$ cat config.mk
export PLATFORM = ihp-sg13g2
export DESIGN_NAME = control
export DESIGN_NICKNAME = d
export VERILOG_FILES = /design/src/rtl/control.sv
export SDC_FILE = /design/constraint.sdc
export NUM_CORES = 1
export LEC_CHECK = 0
export BUFFER_PORTS_ARGS = -buffer_cell sg13g2_buf_1
export CAP_MARGIN = 10
export CORE_AREA = 18 18 81 84
export DETAILED_ROUTE_END_ITERATION = 16
export DIE_AREA = 0 0 99 102
export GPL_TIMING_DRIVEN = 0
export PLACE_DENSITY = 0.36
export SLEW_MARGIN = 20
export SYNTH_ARGS = -nofsm -noshare
export SYNTH_HDL_FRONTEND = slang
export SYNTH_SLANG_ARGS = --single-unit
$ cat constraint.sdc
create_clock -name vclk -period 1.03
set_clock_uncertainty 0.15 [all_clocks]
set_input_delay 0 -clock vclk [all_inputs]
set_output_delay 0 -clock vclk [all_outputs]
set_load 0.1 [all_outputs]
$ cat src/rtl/control.sv
// Instruction decoder producing the datapath control strobes for one instruction byte.
// Purely combinational; rst_n asynchronously forces every strobe to its inactive level.
module control (
  input  logic       clk,
  input  logic       rst_n,
  input  logic [7:0] inst,
  input  logic       cycle,
  input  logic       ncycle,
  input  logic       carry,
  output logic       M,
  output logic       S,
  output logic       J,
  output logic       LJ,
  output logic       MW,
  output logic       MC,
  output logic       RD,
  output logic       WR,
  output logic       Y,
  output logic       WA,
  output logic       WC,
  output logic       nCLI,
  output logic       nLJR,
  output logic       nISP,
  output logic [1:0] RS,
  output logic [3:0] ALU,
  output logic [7:0] nSIG
);

  // clk has no function here and ncycle is redundant with cycle; both are kept for pinout compatibility.
  logic unusedInputs;
  assign unusedInputs = &{1'b0, clk, ncycle};

  logic i7, i6, i5, i4, i3, i2, i1;
  assign {i7, i6, i5, i4, i3, i2, i1} = inst[7:1];

  logic zeroHigh;   // upper nibble is zero: register read/write group
  logic wrPath;     // P term: writes through the accumulator path
  logic memAccess;  // M before reset gating
  logic longJump;   // LJ before reset gating
  logic stackOp;    // ~nISP before reset gating
  logic sigEnable;  // signal-line group

  assign zeroHigh  = ~i7 & ~i6 & ~i5 & ~i4;
  assign wrPath    = (i6 & ~i7) | (cycle & i6 & ~i5);
  assign memAccess = i7 & ~i6 & cycle;
  assign longJump  = ~i7 & ~i6 & ~i5 & i4 & ~i3;
  assign stackOp   = ~i7 & ~i6 & i5;
  assign sigEnable = ~i7 & ~i6 & ~i5 & i4 & i3;

  always_comb begin
    // NOTE: every output gets its inactive value first so no path through this block infers a latch.
    M    = 1'b0;
    S    = 1'b0;
    J    = 1'b0;
    LJ   = 1'b0;
    MW   = 1'b0;
    MC   = 1'b0;
    RD   = 1'b0;
    WR   = 1'b0;
    Y    = 1'b0;
    WA   = 1'b0;
    WC   = 1'b0;
    nCLI = 1'b1;
    nLJR = 1'b1;
    nISP = 1'b1;
    RS   = 2'b00;
    ALU  = 4'h0;
    nSIG = 8'hFF;
    if (rst_n) begin
      M    = memAccess;
      S    = i4;
      J    = i7 & i6 & i5 & cycle & ~(carry & i4);
      LJ   = longJump;
      nCLI = ~(longJump & i1);
      nLJR = ~(longJump & i2);
      MW   = memAccess & i5;
      MC   = i7 & ~cycle;
      RD   = zeroHigh & i2;
      WR   = zeroHigh & i3;
      Y    = i5;
      RS   = {i1 | i6, inst[0]};
      WA   = (memAccess & ~i5) | (wrPath & ~(i4 & ~i3 & ~i2));
      nISP = ~stackOp;
      WC   = (wrPath | stackOp) & i4;
      ALU  = i6 ? inst[3:0] : {1'b0, ~i7 & i5, 2'b00};
      if (sigEnable) nSIG = ~(8'h01 << inst[2:0]);
    end
  end

endmodule

== Word level (Yosys, flattened, before mapping) ==
Index checks and enable logic that the tools add are counted.
Operators by class
  shift-type cells: 1
  mux-type cells: 19
  bitwise logic cells: 46
Operators with widths (count)
  $and A1 B1 Y1: 29
  $mux W8: 2
  $mux W1: 14
  $not A1 Y1: 12
  $mux W4: 2
  $not A8 Y8: 1
  $shl A1 B3 Y8 const A: 1
  $or A1 B1 Y1: 4
  $mux W2: 1
Storage, ports and cells
  flip-flop bits (word level): 0
  input port bits: 13
  output and inout bits: 28

== Logic depth before layout (Yosys ltp) ==
Gate-level depths: netlist of the first run.
  word-level depth: 8
  mapped depth: 4

== Worst setup path after synthesis of the first run ==
OpenSTA, ideal clock, no wires.
  path type: input-to-output
  from: in inst[4]
  to: out nCLI
  arrival: 1677 ps
  slack: -797 ps
  cell stages on the path: 4
  buffers on the path: 1
  cells stage by stage: buf_2 > nand2b_1 > nor4_2 > nand2_1
Between the ends
  longest elaborated chain between the ends: 5
RTL lines
  start: declaration: line 6  | input logic [7:0] inst,
  $and A1 B1 Y1 (2 in a row): line 46  | assign longJump = ~i7 & ~i6 & ~i5 & i4 & ~i3;
  $and A1 B1 Y1: line 74  | nCLI = ~(longJump & i1);
  $not A1 Y1: line 74
  $mux W1: line 69  | if (rst_n) begin
  end: declaration: line 21  | output logic nCLI,
Every way passes these cells.

== Worst setup path after layout of the first run ==
  from: in inst[7]
  to: out nSIG[0]
Between the ends
  longest elaborated chain between the ends: 7
RTL lines
  $not A1 Y1: line 48  | assign sigEnable = ~i7 & ~i6 & ~i5 & i4 & i3;
  $and A1 B1 Y1 (4 in a row): line 48
  $mux W8: line 86  | if (sigEnable) nSIG = ~(8'h01 << inst[2:0]);
  $mux W8: line 69
  end: declaration: line 26  | output logic [7:0] nSIG
Every way passes these cells.

==> impl_metrics.tcl, run 1 <==
set metrics [dict create \
    seq_cells 0 \
    yosysSeqAreaShare_pct 0 \
    avgSynthCellArea_um2 9.17 \
    peakVddDrop_mv 1.38 \
    cp_max_fo 7 \
    fanout_violations 0 \
    combPwrFrac_pct 99.9 \
    pwr-share-seq_pct 0 \
    dieHeight_um 102 \
    placed_area_um2 864 \
    yosysWarningCount 0 \
    p_int_w 0.0000409 \
    crit_arrival_ns 0.81 \
    antenna_found_initial 0 \
    synth_cell_type_count 20 \
    grt_pass1_wl_um 3840 \
    drv_cap 0 \
    sequential_cell_area_um2 0 \
    firstDrtPassIters 2 \
    num-nets-final 114 \
    fp-row-count 17 \
    well_tap_count 0 \
    critPathKind "primary input to output port" \
    start_util_pct 12.8 \
    min_period_ns 0.956 \
    syn-num-nets 69 \
    critical_path_required_ns 0.88 \
    min_period_over_period_pct 92.9 \
    critPathCaptureType "output port" \
    place_inst 97 \
    synthTopCellsByArea "nand2_1 17%, nor2_1 9.9%, nor4_2 8.5%" \
    coreArea_um2 4010 \
    antennaDiodeCount 0 \
    grt_max_degree 9 \
    viasPerCell 5.08 \
    totalWireLength_um 2460 \
    clock_buffers 0 \
    synth_top_area_share_pct 17.0 \
    synth_top_area_cell "nand2_1" \
    dr_total_vias 503 \
    swShare_pct 77.6 \
    worstSetupStartpointType "primary input" \
    p_seq_w 0 \
    globalRouteTotalUtil_pct 3.39 \
    netlist_instances 56 \
    report.final.slew_viol_count 0 \
    synth_commonest_cells "12 x nand2_1, 7 x nor2_1, 5 x inv_1" \
    fmax_mhz 1050 \
    drive_gt1_share_pct 34.3 \
    yosysMostFrequentCell "nand2_1" \
    drc 0 \
    setup_violations 0 \
    p_leak_nw 189 \
    wl_per_cell_um 24.9 \
    syn2layout_area_growth_pct 95.4 \
    syn-cell-area_um2 513 \
    first_global_vias 558 \
    die_area_um2 10100 \
    finish.instance_area_um2 1000 \
    cp-endpoint "nSIG[0]" \
    ant_nets 0 \
    final_cells 99 \
    hold_viol 0 \
    status "finished clean" \
    p_switching_w 0.000142 \
    p_comb_w 0.000183 \
    crit_chain "buf_1 -> or2_1 -> nor4_2 -> buf_2 -> nand2_1 -> buf_4" \
    p_per_area_nw_per_um2 183 \
    power-top-group "combinational logic" \
    cp_slowest_cell "nor4_2" \
    io_buffers 37 \
    grt-ovfl-total 0 \
    num_io_pins 41 \
    place_congestion 0.560 \
    startpoint "inst[7]" \
    die_w_um 99 \
    initialDrtViolationCount 23 \
    slew_headroom_pct 83.0 \
    max_stage_delay_ns 0.19 \
    min_path_type "primary input to output port" \
    worst_slew_pin_slew_ns 0.426 \
    hpwl_um 2140 \
    rsz0062_at_grt "true" \
]
power by group through the flow:
stage               clock network [W]  logic [W]  registers (W)
floorplan                           0   0.000131              0
global placement                    0   0.000175              0
detailed placement                  0   0.000178              0
CTS                                 0   0.000180              0
global route                        0   0.000196              0
kinds of logic after synthesis:
logic type | after synthesis | synth area share, %
AO/OA/AOI/OAI | 4 | 7.41
buffers and inverters | 7 | 8.48
AND/OR/NAND/NOR | 45 | 84.1
through the flow:
stage	hold WS [ns]	setup WS, ns	util, %	TNS [ns]	power [W]
finish	0.120	0.0736	25.0	0	0.000184
global route	0.132	-0.0107	25.0	-0.0184	0.000196
CTS	0.126	0.00296	23.1	0	0.000180
detailed placement	0.277	-0.225	21.5	-1.65	0.000178
global placement	0.284	-0.142	20.8	-0.787	0.000175
floorplan	-0.0279	-0.596	-	-1.82	0.000131
worst min-delay path by stage:
stage	startpoint	endpoint	slack, ns	cells after the start
2_1_floorplan	cycle	MC	-0.03	1
3_3_place_gp	cycle	MC	0.28	3
3_5_place_dp	cycle	MC	0.28	3
4_1_cts	inst[4]	nSIG[7]	0.13	3
5_1_grt	inst[4]	nSIG[7]	0.13	3
6_report	inst[4]	nSIG[7]	0.12	3
timing repair:
| item | CTS | global route |
|---|---|---|
| setup endpoints to repair | 16 | 16 |
| gates resized for setup | 23 | 11 |
| pin swaps | 1 | 4 |
| hold endpoints to repair | 0 | 0 |
| setup buffers | 0 | 2 |
| hold buffers | 0 | 0 |
critical path, delay by kind of cell:
kind	cells	cell delay (ns)
buf+inv	3	0.40
simple gates	3	0.40
routing by layer:
metal	global-route usage, %	up-vias	wire length [µm]
Metal1	-	275	-
Metal2	7.43	228	1140
Metal3	6.21	0	1330
Metal4	0	0	0
Metal5	0	-	0
area by class of cell:
cell class	count	area, µm²
fillers	306	3010
repair buffers	43	421
multi-input cells	49	523
plain buffers	2	30.8
inverters	5	29.0
placed cells by master, fill, tap and decap left out, types with 2 or more instances in the layout:
cell	count
buf_2	7
buf_1	25
nand2_2	4
nand2b_1	3
nand3_1	2
and3_1	2
nand4_1	2
o21ai_1	3
nor4_2	4
inv_1	4
buf_4	11
nor2b_1	2
and2_1	4
nand2_1	8
nor3_2	3
buf_8	2
nor2_1	7
(Power assumes the default switching activity.)
==> inputs of run 2 (changes only) <==
PLACE_DENSITY = 0.42   (was 0.36)
==> impl_metrics.tcl, run 2 (synthesis gave the netlist of run 1 again) <==
set metrics [dict create \
    dr_total_vias 516 \
    cp_max_fo 8 \
    report.final.slew_viol_count 0 \
    final_cells 103 \
    critical_path_required_ns 0.88 \
    drv_cap 0 \
    firstDrtPassIters 4 \
    final_cell_mix "27 x buf_1, 10 x buf_2, 9 x nand2_1, 9 x buf_4, 7 x nor2_1" \
    grt_max_degree 9 \
    p_seq_w 0 \
    totalWireLength_um 2540 \
    worst_slew_pin_slew_ns 0.433 \
    final_common_cell "buf_1" \
    place_congestion 0.499 \
    num-nets-final 118 \
    min_path_type "primary input to output port" \
    die_w_um 99 \
    cp_slowest_cell "buf_1" \
    antennaDiodeCount 0 \
    placed_area_um2 864 \
    coreArea_um2 4010 \
    seq_cells 0 \
    die_area_um2 10100 \
    drive_gt1_share_pct 35.0 \
    worstSetupStartpointType "primary input" \
    hold_buffers 0 \
    min_period_over_period_pct 93.5 \
    ant_nets 0 \
    start_util_pct 12.8 \
    antenna_found_initial 0 \
    clock_buffers 0 \
    syn2layout_area_growth_pct 103 \
    crit_top_cell "buf_1" \
    first_global_vias 505 \
    crit_chain "buf_8 -> buf_1 -> nand2b_1 -> nor3_1 -> nor3_2 -> buf_1" \
    place_inst 97 \
    peakVddDrop_mv 1.50 \
    p_leak_nw 189 \
    grt-ovfl-total 0 \
    dieHeight_um 102 \
    initialDrtViolationCount 23 \
    swShare_pct 75.7 \
    min_period_ns 0.963 \
    hpwl_um 2180 \
    hold_viol 0 \
    grt_pass1_wl_um 3570 \
    p_int_w 0.0000459 \
    viasPerCell 5.01 \
    drc 0 \
    slew_headroom_pct 82.7 \
    p_per_area_nw_per_um2 183 \
    combPwrFrac_pct 99.9 \
    fmax_mhz 1040 \
    p_switching_w 0.000144 \
    holdWs_ns 0.115 \
    wl_per_cell_um 24.7 \
    place_ws_ns -0.202 \
    p_comb_w 0.000190 \
    critPathKind "primary input to output port" \
    num_io_pins 41 \
    status "finished clean" \
    power-top-group "combinational logic" \
    sequential_cell_area_um2 0 \
    critPathCaptureType "output port" \
    fin_ws_ns 0.0669 \
    pwr-share-seq_pct 0 \
    io_buffers 37 \
    setup_violations 0 \
    crit_arrival_ns 0.81 \
    fp-row-count 17 \
    fanout_violations 0 \
    rsz0062_at_grt "false" \
    finish.instance_area_um2 1040 \
    globalRouteTotalUtil_pct 3.19 \
    max_stage_delay_ns 0.30 \
    well_tap_count 0 \
]
==> run 2: timing repair <==
item	in CTS	in global routing
resized for setup	24	13
pin swaps	2	4
setup buffers	0	6
endpoints found under the setup margin	16	17
endpoints found under the hold margin	0	0
==> run 2: final timing paths <==
path                     from   end  slack, ns  depth (start not counted)
worst max-delay path  inst[4]    WA       0.07                          6
worst min-delay path  inst[1]  nCLI       0.12                          3
==> run 2: area by class of cell <==
type               count  area (µm²)
plain buffers          2        30.8
fillers              293        2970
inverters              5        29.0
multi-input cells     49         524
repair buffers        47         457
==> run 2: power by group through the flow <==
stage	sequential, W	combinational, W	clock, W
after floorplan	0	0.000131	0
after global placement	0	0.000173	0
after detailed placement	0	0.000178	0
after CTS	0	0.000180	0
after global routing	0	0.000201	0
==> run 2: metal layers <==
metal	track usage, %	wire, µm	part of all wire (%)	up-vias
Metal5	0	0	0	-
Metal4	0	22	0.87	0
Metal3	4.72	1050	41	6
Metal2	8.42	1470	58	226
Metal1	-	-	-	284
==> run 2: per-stage QoR <==
stage,TNS (ns),utilization (%),power [W]
after floorplan,-1.82,-,0.000131
after global placement,-0.639,20.8,0.000173
after detailed placement,-1.74,21.5,0.000178
after CTS,-0.0331,23.3,0.000180
after global routing,0,26.0,0.000201
final,0,26.0,0.000190
==> run 2: critical path: cells and delay by family <==
family                 cells  cell delay, ns
buffers and inverters      3            0.51
AND/OR/NAND/NOR            3            0.29
==> inputs of run 3 (changes only) <==
CELL_PAD_IN_SITES_DETAIL_PLACEMENT = 0   (was unset)
CELL_PAD_IN_SITES_GLOBAL_PLACEMENT = 1   (was unset)
PLACE_DENSITY = 0.6   (was 0.42)
SKIP_LAST_GASP = 1   (was unset)
==> impl_metrics.tcl, run 3 (synthesis gave the netlist of run 1 again) <==
set metrics [dict create \
    initialDrtViolationCount 37 \
    hold-path-cell-count 3 \
    firstDrtPassIters 2 \
    first_global_vias 503 \
    report.final.slew_viol_count 0 \
    critPathKind "primary input to output port" \
    drive_gt1_share_pct 32.0 \
    fp-row-count 17 \
    hpwl_um 2160 \
    fanout_violations 0 \
    p_seq_w 0 \
    peakVddDrop_mv 1.21 \
    seq_cells 0 \
    swShare_pct 78.6 \
    holdWs_ns 0.127 \
    status "finished clean" \
    place_congestion 0.474 \
    grt-ovfl-total 0 \
    fmax_mhz 1040 \
    drv_cap 0 \
    multi_input_comb_area_um2 508 \
    min_period_over_period_pct 93.1 \
    crit_arrival_ns 0.81 \
    place_inst 97 \
    hold_path_end "nSIG[7]" \
    pwr-share-seq_pct 0 \
    p_int_w 0.0000380 \
    dieHeight_um 102 \
    grt_max_degree 9 \
    grt_pass1_wl_um 3580 \
    final_cell_mix "24 x buf_1, 13 x buf_2, 9 x nand2_1" \
    crit_chain "buf_1 -> buf_2 -> inv_2 -> nor4_2 -> nand4_1 -> buf_4" \
    viasPerCell 5.16 \
    nFillCells 329 \
    num-nets-final 112 \
    cp_slowest_cell "nor4_2" \
    power-top-group "combinational logic" \
    globalRouteTotalUtil_pct 3.12 \
    slew_headroom_pct 82.8 \
    p_switching_w 0.000140 \
    setup_violations 0 \
    final_core_util_pct 23.1 \
    antenna_found_initial 0 \
    wl_per_cell_um 24.8 \
    die_w_um 99 \
    min_period_ns 0.959 \
    worstSetupStartpointType "primary input" \
    max_stage_delay_ns 0.22 \
    worst_slew_pin_slew_ns 0.432 \
    total_power_w 0.000178 \
    cts_setup_buffers 0 \
    coreArea_um2 4010 \
    p_comb_w 0.000178 \
    num_io_pins 41 \
    final_cells 97 \
    well_tap_count 0 \
    final_common_cell "buf_1" \
    clock_buffers 0 \
    p_per_area_nw_per_um2 193 \
    die_area_um2 10100 \
    critPathCaptureType "output port" \
    syn2layout_area_growth_pct 80.2 \
    start_util_pct 12.8 \
    rsz0062_at_grt "true" \
    drc 0 \
    hold_viol 0 \
    startpoint "rst_n" \
    cp_num_buf_inv 4 \
    min_path_type "primary input to output port" \
    critical_path_required_ns 0.88 \
    p_leak_nw 189 \
    cp_max_fo 8 \
    combPwrFrac_pct 99.9 \
    cp_top_family "buffers and inverters" \
    sequential_cell_area_um2 0 \
    ant_nets 0 \
    antennaDiodeCount 0 \
    io_buffers 37 \
    hold_start "inst[4]" \
    totalWireLength_um 2410 \
    dr_total_vias 501 \
]
run 3: what timing repair did:
| action | 4_1_cts | 5_1_grt |
|---|---|---|
| resized for setup | 16 | 8 |
| setup endpoints to repair | 14 | 12 |
| pin swaps | 0 | 1 |
| hold buffers | 0 | 0 |
run 3: worst max path at each step:
stage / cells past startpoint / end
after global routing: 6 / nSIG[6]
after detailed placement: 6 / nSIG[6]
after floorplan: 3 / nLJR
after CTS: 6 / nSIG[6]
after global placement: 5 / nSIG[6]
final: 6 / nSIG[6]
run 3: layout make-up:
type,count,area share (%)
Timing Repair Buffer,41,38.6
Buffer,2,3.33
Inverter,5,3.14
Multi-Input combinational cell,49,54.9
run 3: metrics by stage:
stage / setup slack, ns / TNS (ns) / area [µm²]
floorplan: -0.596 / -1.82 / 566
global placement: -0.130 / -0.793 / 835
detailed placement: -0.197 / -1.10 / 864
CTS: -0.00605 / -0.00605 / 900
global route: -0.0161 / -0.0322 / 925
finish: 0.0713 / 0 / 925
run 3: power by group through the flow:
stage                     Sequential, W  Combinational [W]  Clock (W)
after floorplan                       0           0.000131          0
after CTS                             0           0.000180          0
after global routing                  0           0.000191          0
after detailed placement              0           0.000178          0
after global placement                0           0.000173          0
run 3: metal layers:
layer   global-route usage, %  up-vias  wire length, µm
Metal5                      0        -                0
Metal4                      0        0                0
Metal3                   4.38        0              999
Metal2                   8.51      228             1410
Metal1                      -      273                -
